**src/rtl/mul_share_arb.sv**
```systemverilog
// mul_share_arb: round-robin arbiter/sequencer sharing one iterative multiplier
// among NUM_REQ requesters. Each transaction runs IDLE -> START -> BUSY -> DONE
// -> CLEAR. Only one operation is outstanding at a time.
// Optional macro MUL_ARB_TIMEOUT_EN adds a BUSY watchdog that aborts a stuck
// operation after TIMEOUT cycles, returning a zero product with err set.
module mul_share_arb #(
  parameter int NUM_REQ = 4,
  parameter int DATA_W  = 32,
  parameter int TIMEOUT = 40
) (
  input  logic                      clk,
  input  logic                      reset,
  input  logic [NUM_REQ-1:0]        req,
  input  logic [NUM_REQ*DATA_W-1:0] req_a,
  input  logic [NUM_REQ*DATA_W-1:0] req_b,
  output logic [NUM_REQ-1:0]        grant,
  output logic [NUM_REQ-1:0]        ack,
  output logic [2*DATA_W-1:0]       result,
  output logic                      busy,
  output logic                      err,
  output logic                      mul_op_start,
  output logic                      mul_op_clear,
  output logic [DATA_W-1:0]         mul_a,
  output logic [DATA_W-1:0]         mul_b,
  input  logic [2*DATA_W-1:0]       mul_result,
  input  logic                      mul_op_done
);

  localparam int IDX_W = (NUM_REQ > 1) ? $clog2(NUM_REQ) : 1;

  // Reject configurations outside the supported range at elaboration.
  if (NUM_REQ < 2 || NUM_REQ > 8) begin : g_bad_nreq
    $error("mul_share_arb: NUM_REQ must be 2..8");
  end
  if (TIMEOUT < 1 || TIMEOUT > 255) begin : g_bad_timeout
    $error("mul_share_arb: TIMEOUT must be 1..255");
  end

  typedef enum logic [2:0] {
    S_IDLE,
    S_START,
    S_BUSY,
    S_DONE,
    S_CLEAR
  } state_e;

  state_e                state_q;
  logic [IDX_W-1:0]      idx_q;
  logic [IDX_W-1:0]      ptr_q;
  logic [NUM_REQ-1:0]    grant_q;
  logic [NUM_REQ-1:0]    ack_q;
  logic [2*DATA_W-1:0]   result_q;
  logic                  start_q;
  logic                  clear_q;
  logic [DATA_W-1:0]     mul_a_q;
  logic [DATA_W-1:0]     mul_b_q;

  logic [IDX_W-1:0]      sel_d;
  logic                  any_d;
  logic [IDX_W-1:0]      cand;

`ifdef MUL_ARB_TIMEOUT_EN
  localparam logic [7:0] TO_LAST = 8'(TIMEOUT - 1);
  logic [7:0]            wdog_q;
  logic                  err_q;
`endif

  // Unpacked views of the flattened operand buses.
  logic [DATA_W-1:0] a_arr [NUM_REQ];
  logic [DATA_W-1:0] b_arr [NUM_REQ];
  for (genvar gi = 0; gi < NUM_REQ; gi++) begin : g_slice
    assign a_arr[gi] = req_a[gi*DATA_W +: DATA_W];
    assign b_arr[gi] = req_b[gi*DATA_W +: DATA_W];
  end

  function automatic logic [IDX_W-1:0] wrap_idx(input int v);
    return IDX_W'(v % NUM_REQ);
  endfunction

  // Round-robin pick: scan from ptr+NUM_REQ down to ptr+1 so the nearest
  // requester above the pointer is the last (winning) assignment.
  always_comb begin
    sel_d = '0;
    any_d = 1'b0;
    cand  = '0;
    for (int k = NUM_REQ; k >= 1; k--) begin
      cand = wrap_idx(int'(ptr_q) + k);
      if (req[cand]) begin
        any_d = 1'b1;
        sel_d = cand;
      end
    end
  end

  // Sequencer FSM with all handshake outputs registered.
  always_ff @(posedge clk or posedge reset) begin
    if (reset) begin
      state_q  <= S_IDLE;
      idx_q    <= '0;
      ptr_q    <= IDX_W'(NUM_REQ - 1);
      grant_q  <= '0;
      ack_q    <= '0;
      result_q <= '0;
      start_q  <= 1'b0;
      clear_q  <= 1'b0;
      mul_a_q  <= '0;
      mul_b_q  <= '0;
`ifdef MUL_ARB_TIMEOUT_EN
      wdog_q   <= '0;
      err_q    <= 1'b0;
`endif
    end else begin
      unique case (state_q)
        S_IDLE: begin
          if (any_d) begin
            idx_q   <= sel_d;
            mul_a_q <= a_arr[sel_d];
            mul_b_q <= b_arr[sel_d];
            grant_q <= NUM_REQ'(1) << sel_d;
            start_q <= 1'b1;
            state_q <= S_START;
          end
        end
        S_START: begin
          start_q <= 1'b0;
`ifdef MUL_ARB_TIMEOUT_EN
          wdog_q  <= '0;
`endif
          state_q <= S_BUSY;
        end
        S_BUSY: begin
          if (mul_op_done) begin
            result_q <= mul_result;
            ack_q    <= NUM_REQ'(1) << idx_q;
            state_q  <= S_DONE;
          end
`ifdef MUL_ARB_TIMEOUT_EN
          else if (wdog_q == TO_LAST) begin
            // Multiplier never answered: return a zero product flagged as error.
            result_q <= '0;
            ack_q    <= NUM_REQ'(1) << idx_q;
            err_q    <= 1'b1;
            state_q  <= S_DONE;
          end else begin
            wdog_q <= wdog_q + 8'd1;
          end
`endif
        end
        S_DONE: begin
          ack_q   <= '0;
          grant_q <= '0;
          clear_q <= 1'b1;
          ptr_q   <= idx_q;
`ifdef MUL_ARB_TIMEOUT_EN
          err_q   <= 1'b0;
`endif
          state_q <= S_CLEAR;
        end
        S_CLEAR: begin
          clear_q <= 1'b0;
          state_q <= S_IDLE;
        end
        default: state_q <= S_IDLE;
      endcase
    end
  end

  assign grant        = grant_q;
  assign ack          = ack_q;
  assign result       = result_q;
  assign busy         = (state_q != S_IDLE);
  assign mul_op_start = start_q;
  assign mul_op_clear = clear_q;
  assign mul_a        = mul_a_q;
  assign mul_b        = mul_b_q;
`ifdef MUL_ARB_TIMEOUT_EN
  assign err          = err_q;
`else
  assign err          = 1'b0;
`endif

  // Handshake sanity: start/clear exclusive, grant and ack at most one-hot.
  a_start_clear_excl: assert property (@(posedge clk) disable iff (reset)
    !(mul_op_start && mul_op_clear));
  a_grant_onehot0: assert property (@(posedge clk) disable iff (reset)
    $onehot0(grant));
  a_ack_onehot0: assert property (@(posedge clk) disable iff (reset)
    $onehot0(ack));

endmodule

```
**config.mk**
```make
export PLATFORM = ihp-sg13g2
export DESIGN_NAME = mul_share_arb
export DESIGN_NICKNAME = d
export VERILOG_FILES = /design/src/rtl/mul_share_arb.sv
export SDC_FILE = /design/constraint.sdc
export NUM_CORES = 1
export LEC_CHECK = 0
export BUFFER_PORTS_ARGS = -buffer_cell sg13g2_buf_2
export CAP_MARGIN = 20
export CORE_ASPECT_RATIO = 2
export CORE_UTILIZATION = 45
export DETAILED_ROUTE_END_ITERATION = 6
export PLACE_DENSITY = 0.8
export REMOVE_ABC_BUFFERS = 1
export SLEW_MARGIN = 20
export SYNTH_ARGS = -nofsm -noshare
export SYNTH_HDL_FRONTEND = slang
export SYNTH_SLANG_ARGS = --single-unit
export TNS_END_PERCENT = 1
```
**constraint.sdc**
```tcl
create_clock -name clk -period 3.37 [get_ports clk]
set_input_delay 0.674 -clock clk [delete_from_list [all_inputs] [get_ports clk]]
set_output_delay 0.674 -clock clk [all_outputs]
set_load 0.01 [all_outputs]
```
# --- After elaboration in Yosys (flattened, before gate mapping) ---
# Cells that the tools add are included.
word_totals:
  latchBits: 0
  elab_cells: 72
  reg_bits: 145
  mem_bits_rw: 0
  out_inout_bits: 140
  rom_bits: 0
  in_bits: 327
  n_memories: 0
op_classes:
  n_reduce_logical: 12
  eq_ne: 6
  magnitude_cmp: 5
  n_mul: 0
  add_sub_neg: 4
  n_bitwise: 1
  mux: 32
  shift: 2
  div: 0
op_table:
  columns: ["cell", "count"]
  rows:
  - ["32-bit binary-select mux with 2-bit select", 2]
  - ["32-bit two-way mux", 4]
  - ["4-bit one-hot mux with 2 select lines", 2]
  - ["2-bit by 3-bit < comparator with 1-bit output, second input constant", 4]
  - ["3-bit one-hot mux with 4 select lines", 1]
  - ["2-bit AND reduction", 6]
  - ["1-bit two-way mux", 9]
  - ["1-bit binary-select mux with 2-bit select", 4]
  - ["2-bit two-way mux", 4]
  - ["4-bit two-way mux", 2]
  - ["2-bit nonzero test", 4]
  - ["1-bit by 2-bit left shift with 4-bit output, first input constant", 2]
  - ["3-bit by 2-bit == test with 1-bit output, second input constant", 2]
  - ["3-bit two-way mux", 2]
  - ["2-bit by 1-bit adder with 2-bit output, second input constant", 2]
  - ["2-bit adder, second input constant", 2]
  - ["2-bit inequality test, second input constant", 2]
  - ["1-bit one-hot mux with 2 select lines", 2]
  - ["3-bit by 1-bit == test with 1-bit output, second input constant", 1]
  - ["3-bit == test, second input constant", 1]
  - ["3-bit >= comparator, second input constant", 1]
  - ["3-bit logical NOT", 1]
  - ["2-bit inverter with 3-bit output", 1]
  - ["3-bit nonzero test", 1]

# --- Depth between registers and ports, before layout ---
# Gate-level depths: netlist (run 1).
depth:
  depth_word: 11
  depth_mapped: 9
  depth_no_buf: 6

# --- Worst setup path after synthesis (run 1) ---
# OpenSTA, ideal clock, no wires.
synth_path:
  kind: "input -> register"
  from: "input port req[1]"
  to: "register mul_a_q[11] (netlist: mul_a[11])"
  setup_slack_ns: 1.555
  stages: 8
  setup_ns: 0.127
  t_required_ns: 3.243
  arrival_time_ns: 1.687
  n_path_buf: 3
  cell_sequence: "buf_2 > nor2b_1 > a21o_1 > buf_4 > a221oi_1 > buf_8 > mux2_1 > a22oi_1"
synth_via:
  elab_chain_cells: 10
  elab_cells_between_ends: 21
  classes_between: "mux (19); bitwise (1); reduce/logical (1)"
synth_lines:
  columns: ["item", "line_no", "rtl"]
  rows:
  - ["from (decl)", "13", "input logic [NUM_REQ-1:0] req,"]
  - ["1-bit binary-select mux with 2-bit select", "88", "if (req[cand]) begin"]
  - ["1-bit two-way mux (implied by the code)", "88", null]
  - ["2-bit two-way mux (4 in series)", "88", null]
  - ["2-bit inverter with 3-bit output (implied by the code)", "117", "mul_a_q <= a_arr[sel_d];"]
  - ["32-bit binary-select mux with 2-bit select", "117", null]
  - ["32-bit two-way mux (implied by the code) (2 in series)", "117", null]
  - ["to (signal assigned)", "117", null]
  - ["to (decl)", "55", "logic [DATA_W-1:0] mul_a_q;"]
# Several ways; a longest one is shown, not always the timed one. The select of a mux whose other input is x is not followed.
# A chain may end at the register's enable or synchronous reset.

# --- Final worst setup path (run 1) ---
layout_path:
  from: "input port req[1]"
  to: "register mul_b_q[31] (netlist: mul_b[31])"
layout_via:
  elab_chain_cells: 10
  elab_cells_between_ends: 21
  classes_between: "mux (19); bitwise (1); reduce/logical (1)"
layout_lines:
  columns: ["item", "line_no", "rtl"]
  rows:
  - ["1-bit binary-select mux with 2-bit select", "88", null]
  - ["1-bit two-way mux (implied by the code)", "88", null]
  - ["2-bit two-way mux (4 in series)", "88", null]
  - ["2-bit inverter with 3-bit output (implied by the code)", "118", "mul_b_q <= b_arr[sel_d];"]
  - ["32-bit binary-select mux with 2-bit select", "118", null]
  - ["32-bit two-way mux (implied by the code) (2 in series)", "118", null]
  - ["to (signal assigned)", "118", null]
  - ["to (decl)", "56", "logic [DATA_W-1:0] mul_b_q;"]
# Several ways; a longest one is shown, not always the timed one. The select of a mux whose other input is x is not followed.

==> flow_metrics.env, run 1 <==
export IMPL_start_util_pct=46.0
export IMPL_ys_warnings_count=1
export IMPL_area_growth_syn_to_layout_pct=37.6
export IMPL_overflow=0
export IMPL_status="complete, but fails checks"
export IMPL_setup_viol=0
export IMPL_ys_seq_area_share_pct=43.5
export IMPL_grt_usage_pct=13.2
export IMPL_holdWs_ns=0.293
export IMPL_crit_arrival_ns=2.42
export IMPL_synth_common_cells="a221oi_1 (156), dfrbpq_1 (145), inv_1 (125)"
export IMPL_cts_buffers=49
export IMPL_io_buffers=465
export IMPL_cap_violations=0
export IMPL_drv_fanout=1
export IMPL_die_area_um2=51600
export IMPL_fp_dieH_um=304
export IMPL_comb_power_share_pct=36.6
export IMPL_place_congestion=0.643
export IMPL_dp_cells=1507
export IMPL_synthTopCellsByArea="dfrbpq_1 (44%), a221oi_1 (14%), mux2_1 (9.3%), a22oi_1 (4.4%), inv_1 (4.2%)"
export IMPL_ir_worst_vdd_uv=5200
export IMPL_violations="fanout limit"
export IMPL_relSlewSlack_pct=58.7
export IMPL_wirelength_um=52300
export IMPL_grt_max_degree=17
export IMPL_postCtsSetupBuffers=0
export IMPL_antenna_cells=0
export IMPL_wire_per_inst_um=33.3
export IMPL_fin_crit_ns=2.18
export IMPL_internal_power_mw=6.49
export IMPL_cts_tree="built"
export IMPL_syn_inst=986
export IMPL_fmax_mhz=458
export IMPL_post_dp_hpwl_um=42600
export IMPL_cts_reportedPaths_clkPinSlew_ns=0.03
export IMPL_taps=0
export IMPL_rows=70
export IMPL_crit_type="in2reg"
export IMPL_synth_ff_type="dfrbpq_1"
export IMPL_hold_viol=0
export IMPL_synth_most_common_cell="a221oi_1"
export IMPL_p_clk_share_pct=22.3
export IMPL_layout_drive_gt1_share_pct=33.6
export IMPL_maxSlewViolCount=0
export IMPL_num_vias=10200
export IMPL_cp_data_required_time_ns=3.61
export IMPL_viasPerCell=6.52
export IMPL_clockRootBuffer="buf_8"
export IMPL_ys_types=25
export IMPL_p_sw_share_pct=30.2
export IMPL_hold_path_class="reg2reg"
export IMPL_core_um2=35400
export IMPL_antenna_found_initial=0
export IMPL_synth_top_area_share_pct=43.5
export IMPL_skew_ns=0.00848
export IMPL_ys_ff_latch=145
export IMPL_grt_setup_unrepaired="false"
export IMPL_max_slew_worst_pin_slew_ns=1.04
export IMPL_ios=467
export IMPL_cts_sinks=145
export IMPL_dr_pass1_iters=5
export IMPL_htreeDepth=5
export IMPL_power_per_cell_area_nw_per_um2=414
export IMPL_grt_first_pass_wirelength_um=76400
export IMPL_p_leak_nw=985
export IMPL_hold_buffers=0
export IMPL_first_iter_violations=936
export IMPL_period_share_pct=64.8
export IMPL_yosysTopAreaCell="dfrbpq_1"
export IMPL_clockBufferDepth=3
export IMPL_fp_dieW_um=170
export IMPL_clock_latency_ns=0.37
export IMPL_rrSetupSlack_ns=1.35
export IMPL_cp_end_kind="flip-flop"
export IMPL_sequentialPowerShare_pct=41.1
export IMPL_worstSetupStartpointType="primary input"
export IMPL_ctsResizeCount=0
export IMPL_finalNonFillerCells=1571
export IMPL_synth_area_um2=16300
export IMPL_worstPathMaxFanout=8
export IMPL_drtAntennaViolNets=0
export IMPL_fin_util_pct=63.4
export IMPL_nFillCells=1787
export IMPL_switchingPower_mw=2.81
export IMPL_fin_nets=1885
export IMPL_grt_pass1_vias=9973
export IMPL_drc=0
export IMPL_synth_area_per_cell_um2=16.5
[power groups by stage]
| stage | logic (mW) | registers (mW) | clock network (mW) |
|---|---|---|---|
| 6_report | 3.40 | 3.82 | 2.08 |
| 3_3_place_gp | 3.31 | 3.80 | 0 |
| 2_1_floorplan | 1.86 | 4.01 | 0 |
| 5_1_grt | 3.72 | 3.89 | 2.18 |
| 4_1_cts | 3.39 | 3.82 | 2.09 |
| 3_5_place_dp | 3.37 | 3.82 | 0 |
[layout make-up]
cell class	count	area (um^2)	share of cell area [%]
Inverter	125	680	3.03
Sequential cell	145	7100	31.6
Multi-Input combinational cell	592	7520	33.5
Clock buffer	49	1500	6.70
Clock inverter	15	81.6	0.364
Tie cell	1	7.26	0.0323
Timing Repair Buffer	644	5560	24.8
[logic make-up after synthesis]
family	count (synthesis)	synth area share (%)
AO/OA/AOI/OAI	338	25.9
buffers and inverters	248	10.4
AND/OR/NAND/NOR	169	10.7
flip-flops	145	43.5
multiplexers	84	9.34
XOR/XNOR	1	0.0890
other	1	0.0445
[cells in the final DEF (no fill, tap or decap), drive strengths merged]
cell type  instances
a221oi           156
nand3              4
a21oi              5
inv              140
mux2              84
or2                3
dfrbpq           145
o21ai             59
nor2b             48
nand2              9
tielo              1
and3              46
a21o              52
buf              693
nor2               8
nand2b             5
a22oi             66
nor4               5
and2               3
nand4             38
xnor2              1
[final timing paths]
check	startpoint	end	cells after the start
max	req[1]	mul_b[31]	10
min	mul_a[5]	mul_a[5]	2
max reg2reg	ptr_q[0]	mul_b[31]	11
min reg2reg	mul_a[5]	mul_a[5]	2
max in group asynchronous	reset	result[9]	6
min in group asynchronous	reset	state_q[0]	2
[registers in the layout (all words and copies together), names as in the netlist]
| name | count |
|---|---|
| ack | 4 |
| ptr_q | 2 |
| state_q | 3 |
| mul_op_clear | 1 |
| grant | 4 |
| mul_a | 32 |
| result | 64 |
| mul_op_start | 1 |
| idx_q | 2 |
| mul_b | 32 |
[per-stage QoR]
step                instance area (um^2)  TNS (ns)  power, mW  setup WS (ns)
finish                             22500         0       9.30           1.19
CTS                                22500         0       9.30           1.21
detailed placement                 20900         0       7.19          0.815
global placement                   20900         0       7.10          0.898
global route                       22500         0       9.78           1.08
floorplan                          15300   -130.55       5.87          -1.99
[metal layers]
layer	vias to the layer above	GRT usage (%)	routed length, um
Metal5	-	0	0
Metal4	0	0.395	2950
Metal2	4793	33.4	25600
Metal1	4990	-	-
Metal3	456	20.1	23800
[critical path, stage by stage]
cell,delay [ns]
buf_2,0.09
nor2b_1,0.29
a21o_1,0.20
buf_1,0.18
buf_1,0.21
buf_1,0.22
buf_1,0.22
a221oi_1,0.12
a21o_1,0.14
a22oi_1,0.08
Note: power is estimated with default switching activity, not from simulation.
==> inputs of run 2 (changes only) <==
CORE_UTILIZATION = 49   (was 45)
PLACE_DENSITY = 0.82   (was 0.8)
clock period = 2.17 ns   (was 3.37 ns; I/O delays follow)
==> run 2 against run 1 <==
The run still ends with fanout limit unresolved. Sequential power increased by 56%. Cell count increased by 1.7%. Sequential cell count unchanged. Sequential share of layout area down 0.39 points. Total power increased by 58%. Wire length increased by 3.5%. Register-to-register slack got worse by 0.90 ns. Via count up 2.8%. Setup slack worse by 0.74 ns. First-iteration DRC count increased by 15%. Combinational power increased by 61%. Critical path type is now reg2reg. Critical endpoint is now mul_a[20].
==> flow_metrics.env, run 2 (synthesis results as in run 1) <==
export IMPL_antenna_found_initial=0
export IMPL_critPathBufInv=4
export IMPL_viasPerCell=6.59
export IMPL_ir_worst_vdd_uv=8380
export IMPL_fin_ws_ns=0.450
export IMPL_cts_buffers=49
export IMPL_htreeDepth=5
export IMPL_layout_common_cells="buf_2 (492), buf_1 (172), a221oi_1 (156)"
export IMPL_critPathSlowestCell="dfrbpq_1"
export IMPL_p_leak_nw=796
export IMPL_cts_tree="built"
export IMPL_wl_metal4_um=3140
export IMPL_cap_violations=0
export IMPL_place_congestion=0.650
export IMPL_drt_metal2_wl_um=26200
export IMPL_first_iter_violations=1074
export IMPL_place_ws_ns=0.235
export IMPL_drv_fanout=1
export IMPL_p_sw_share_pct=30.7
export IMPL_fp_dieW_um=164
export IMPL_wire_per_inst_um=33.9
export IMPL_cpPeakStageDelay_ns=0.22
export IMPL_postPlaceCellArea_um2=21100
export IMPL_clockBufferDepth=3
export IMPL_setup_viol=0
export IMPL_grt_pass1_vias=10300
export IMPL_cp_depth=9
export IMPL_largest_reg_flops=64
export IMPL_maxSlewViolCount=0
export IMPL_crit_type="reg2reg"
export IMPL_cpMostUsedCell="buf_1"
export IMPL_crit_arrival_ns=1.95
export IMPL_fin_crit_ns=1.72
export IMPL_hold_buffers=0
export IMPL_num_vias=10500
export IMPL_grt_usage_pct=14.7
export IMPL_grt_first_pass_wirelength_um=78600
export IMPL_ctsResizeCount=0
export IMPL_final_cell_area_um2=22700
export IMPL_taps=0
export IMPL_hold_path_class="in2reg"
export IMPL_fmax_mhz=582
export IMPL_cts_reportedPaths_clkPinSlew_ns=0.03
export IMPL_worstSetupStartpointType="flip-flop"
export IMPL_cp_data_required_time_ns=2.40
export IMPL_grt_max_degree=17
export IMPL_wirelength_um=54200
export IMPL_dr_pass1_iters=5
export IMPL_cp_top_family="buffers and inverters"
export IMPL_skew_ns=0.00911
export IMPL_fp_dieH_um=293
export IMPL_max_slew_worst_pin_slew_ns=0.666
export IMPL_status="complete, but fails checks"
export IMPL_clock_latency_ns=0.37
export IMPL_crit_path_cell_trace="buf_1 > nand2b_1 > a22oi_1 > buf_1 > buf_1 > buf_1 > nand4_1 > mux2_1 > a22oi_1"
export IMPL_cp_end_kind="flip-flop"
export IMPL_fin_util_pct=69.8
export IMPL_internal_power_mw=10.2
export IMPL_reg2reg_depth=9
export IMPL_ios=467
export IMPL_comb_power_share_pct=37.3
export IMPL_clockRootBuffer="buf_8"
export IMPL_relSlewSlack_pct=73.4
export IMPL_die_area_um2=48100
export IMPL_p_clk_share_pct=22.1
export IMPL_worstPathMaxFanout=8
export IMPL_holdWs_ns=0.255
export IMPL_mostFrequentLayoutCell="buf_2"
export IMPL_layout_drive_gt1_share_pct=34.4
export IMPL_hold_viol=0
export IMPL_drtAntennaViolNets=0
export IMPL_io_buffers=465
export IMPL_post_dp_hpwl_um=43300
export IMPL_sequentialPowerShare_pct=40.6
export IMPL_grt_setup_unrepaired="false"
export IMPL_area_growth_syn_to_layout_pct=39.3
export IMPL_overflow=0
export IMPL_violations="fanout limit"
export IMPL_drc=0
export IMPL_wl_metal3_um=24800
export IMPL_period_share_pct=79.2
export IMPL_postCtsSetupBuffers=0
export IMPL_tns_ns=0
export IMPL_power_per_cell_area_nw_per_um2=645
export IMPL_rows=67
export IMPL_hold_path_cell_count=2
export IMPL_antenna_cells=0
export IMPL_start_util_pct=50.1
export IMPL_switchingPower_mw=4.50
export IMPL_fin_nets=1912
export IMPL_core_um2=32600
export IMPL_cts_sinks=145
==> run 2: cell count changes in the layout (fill, tap and decap cells not counted), sizes merged <==
cell and delta:
buf +27
==> run 2: final timing paths <==
path                           startpoint          to  slack [ns]
min in group asynchronous           reset    mul_a[4]        0.57
min                        mul_result[63]  result[63]        0.25
min reg2reg                      grant[2]    grant[2]        0.29
max in group asynchronous           reset  result[60]        1.13
max reg2reg                      ptr_q[1]   mul_a[20]        0.45
max                              ptr_q[1]   mul_a[20]        0.45
==> run 2: area by class of cell <==
| cell class | instances | area [um^2] |
|---|---|---|
| Clock buffer | 49 | 1500 |
| Clock inverter | 15 | 81.6 |
| Fill cell | 1531 | 9850 |
| Inverter | 125 | 680 |
| Multi-Input combinational cell | 592 | 7520 |
| Sequential cell | 145 | 7100 |
| Tie cell | 1 | 7.26 |
| Timing Repair Buffer | 671 | 5840 |
==> run 2: stage by stage <==
| step | cells | total power [mW] |
|---|---|---|
| floorplan | 863 | 9.11 |
| finish | 1598 | 14.7 |
| CTS | 1598 | 14.6 |
| global route | 1598 | 15.3 |
| global placement | 1534 | 11.1 |
| detailed placement | 1534 | 11.3 |
==> run 2: power by group through the flow <==
stage / clock network (mW) / registers (mW) / logic, mW
2_1_floorplan: 0 / 6.22 / 2.89
3_3_place_gp: 0 / 5.88 / 5.22
3_5_place_dp: 0 / 5.93 / 5.36
4_1_cts: 3.24 / 5.94 / 5.43
5_1_grt: 3.38 / 6.03 / 5.94
6_report: 3.24 / 5.95 / 5.47
==> run 2: metal layers <==
metal / global-route usage [%] / vias up / share of wire (%)
Metal5: 0 / - / 0.072
Metal4: 0.389 / 6 / 5.8
Metal3: 22.7 / 484 / 46
Metal2: 36.9 / 4992 / 48
Metal1: - / 5048 / -
==> inputs of run 3 (changes only) <==
ABC_AREA = 1   (was unset)
CORE_UTILIZATION = 43   (was 49)
PLACE_DENSITY = 0.79   (was 0.82)
clock period = 1.55 ns   (was 2.17 ns; I/O delays follow)
==> run 3 against run 2 <==
The flow finishes with violations (fanout limit, setup timing). Sequential share of layout area increased by 1.2 points. Total power rose by 71%. Global-route usage shrank 2.3 points. Via count down 18%. Critical path depth rose by 7. Count of clock-buffer cells in the layout did not move. First-iteration DRC count fell by 49%. Sequential cell count is the same. Wire length is 14% lower. Synthesized cell count is 8.2% lower. Utilization down 4.0 points. Register-to-register slack worse by 0.46 ns.
==> flow_metrics.env, run 3 <==
export IMPL_viasPerCell=5.53
export IMPL_layout_common_cells="buf_2 (504), nand3_1 (198), dfrbpq_1 (144)"
export IMPL_wl_metal4_um=1590
export IMPL_switchingPower_mw=7.84
export IMPL_cp_data_required_time_ns=1.80
export IMPL_hold_viol=0
export IMPL_clockBufferDepth=3
export IMPL_critPathSlowestCell="dfrbpq_2"
export IMPL_finalPower_mw=25.1
export IMPL_num_vias=8607
export IMPL_place_congestion=0.654
export IMPL_taps=0
export IMPL_synth_area_per_cell_um2=16.1
export IMPL_cap_violations=0
export IMPL_p_sw_share_pct=31.2
export IMPL_synth_common_cells="nand3_1 (198), dfrbpq_1 (145), nor2b_1 (128)"
export IMPL_yosysTopAreaCell="dfrbpq_1"
export IMPL_rows=68
export IMPL_wirelength_um=46300
export IMPL_fin_nets=1870
export IMPL_drtAntennaViolNets=0
export IMPL_synth_top_area_share_pct=48.8
export IMPL_reg2reg_depth=16
export IMPL_core_um2=33300
export IMPL_antenna_found_initial=0
export IMPL_worstSetupStartpointType="flip-flop"
export IMPL_drc=0
export IMPL_grt_max_degree=17
export IMPL_status="complete, but fails checks"
export IMPL_drv_fanout=1
export IMPL_relSlewSlack_pct=88.7
export IMPL_comb_power_share_pct=48.9
export IMPL_post_dp_hpwl_um=38300
export IMPL_drt_metal2_wl_um=22400
export IMPL_overflow=0
export IMPL_startpoint="ptr_q[0]"
export IMPL_ys_warnings_count=1
export IMPL_p_leak_nw=909
export IMPL_synth_area_um2=14600
export IMPL_cpPeakStageDelay_ns=0.22
export IMPL_violations="fanout limit, setup timing"
export IMPL_hold_path_class="in2reg"
export IMPL_maxSlewViolCount=0
export IMPL_fmax_mhz=642
export IMPL_start_util_pct=43.7
export IMPL_final_cell_area_um2=21900
export IMPL_fp_dieH_um=295
export IMPL_layout_drive_gt1_share_pct=41.3
export IMPL_ios=467
export IMPL_crit_arrival_ns=1.81
export IMPL_dp_cells=1479
export IMPL_wl_metal3_um=22300
export IMPL_crit_end="mul_a[11]"
export IMPL_internal_power_mw=17.3
export IMPL_finalNonFillerCells=1556
export IMPL_grt_first_pass_wirelength_um=66900
export IMPL_highest_layer="Metal4"
export IMPL_skew_ns=0.00800
export IMPL_cp_end_kind="flip-flop"
export IMPL_fin_crit_ns=1.56
export IMPL_grt_setup_unrepaired="true"
export IMPL_crit_path_cell_trace="buf_8 > nand2_1 > nand2_1 > nand2_1 > nand2_1 > nand2_2 > buf_1 > nand3_1 > nand2_2 > buf_8 > buf_2 > buf_8 > nand3_1 > nand3_1 > nor2b_1 > nor2b_1"
export IMPL_min_from="mul_result[2]"
export IMPL_cts_reportedPaths_clkPinSlew_ns=0.03
export IMPL_worstPathMaxFanout=8
export IMPL_grt_usage_pct=12.3
export IMPL_rrSetupSlack_ns=-0.009
export IMPL_clock_latency_ns=0.37
export IMPL_syn_inst=905
export IMPL_r2r_start="ptr_q[0]"
export IMPL_fin_ws_ns=-0.00851
export IMPL_ys_ff_latch=145
export IMPL_mostFrequentLayoutCell="buf_2"
export IMPL_max_slew_worst_pin_slew_ns=0.284
export IMPL_area_growth_syn_to_layout_pct=50.6
export IMPL_ir_worst_vdd_uv=12800
export IMPL_grt_pass1_vias=9048
export IMPL_holdWs_ns=0.133
export IMPL_clockRootBuffer="buf_8"
export IMPL_setup_viol=5
export IMPL_synthTopCellsByArea="dfrbpq_1 (49%), nand3_1 (12%), mux2_1 (8.0%), nor2b_1 (8.0%), nand2_1 (4.6%)"
export IMPL_sequentialPowerShare_pct=33.3
export IMPL_synth_ff_type="dfrbpq_1"
export IMPL_cpMostUsedCell="nand2_1"
export IMPL_ys_seq_area_share_pct=48.8
export IMPL_period_share_pct=101
export IMPL_crit_type="reg2reg"
export IMPL_rr_endpoint="mul_a[11]"
export IMPL_fp_dieW_um=165
export IMPL_largest_reg_flops=64
export IMPL_postPlaceCellArea_um2=19900
export IMPL_dr_pass1_iters=6
export IMPL_io_buffers=465
export IMPL_synth_most_common_cell="nand3_1"
export IMPL_cts_sinks=145
export IMPL_cts_tree="built"
export IMPL_p_clk_share_pct=17.8
export IMPL_htreeDepth=5
export IMPL_antenna_cells=0
export IMPL_cts_buffers=49
export IMPL_first_iter_violations=551
export IMPL_ys_types=26
export IMPL_die_area_um2=48700
export IMPL_wire_per_inst_um=29.8
export IMPL_power_per_cell_area_nw_per_um2=1150
==> run 3: cell families after synthesis <==
kind of cell	Yosys count	synth area share, %
AOI/OAI and AO/OA	83	5.21
other	1	0.0499
buffers and inverters	95	6.82
muxes	64	7.98
xor gates and xnor gates	2	0.199
DFF	145	48.8
and+or+nand+nor	515	30.9
==> run 3: worst min path at each step <==
stage	end	slack (ns)	cells past startpoint
floorplan	mul_op_clear	0.28	1
global placement	mul_op_clear	0.28	2
detailed placement	ack[3]	0.29	2
CTS	result[2]	0.10	2
global route	result[4]	0.08	2
finish	result[2]	0.13	2
==> run 3: through the flow <==
stage / setup WS (ns) / util [%] / TNS, ns
floorplan: -2.40 / - / -446.36
global placement: -0.134 / 59.7 / -3.41
detailed placement: -0.311 / 59.8 / -12.60
CTS: -0.0133 / 65.3 / -0.119
global route: -0.127 / 65.8 / -6.08
finish: -0.00851 / 65.8 / -0.0262
==> run 3: layer usage <==
metal   track usage [%]  vias up
Metal4            0.482        0
Metal1                -     4438
Metal3             20.5      204
Metal2             28.9     3965
Metal5                0        -
==> run 3: power groups by stage <==
stage	clock (mW)	combinational (mW)	sequential, mW
after CTS	4.50	12.0	8.38
after detailed placement	0	11.4	8.36
after global routing	4.70	13.3	8.52
after floorplan	0	5.47	8.65
final	4.47	12.3	8.37
after global placement	0	11.2	8.32
==> run 3: repair_timing <==
action                                  in CTS  in global routing
pin swaps                                    6                 18
hold endpoints to repair                     0                  0
resized for setup                           28                 26
endpoints found under the setup margin      66                 67
setup buffers                                9                  4
hold buffers                                 0                  0
==> run 3: area by class of cell <==
| type | count | area, um^2 |
|---|---|---|
| fillers | 1650 | 11400 |
| clock buffers | 49 | 1500 |
| flip-flops and latches | 145 | 7110 |
| repair buffers | 655 | 6560 |
| tie cells | 1 | 7.26 |
| multi-input cells | 664 | 6510 |
| clock inverters | 15 | 81.6 |
| inverters | 27 | 158 |
==> run 3: critical path: cells and delay by family (launching register included) <==
family / cells / cell delay (ns)
buffers and inverters: 5 / 0.46
AND/OR/NAND/NOR: 11 / 0.75
flip-flops: 1 / 0.22
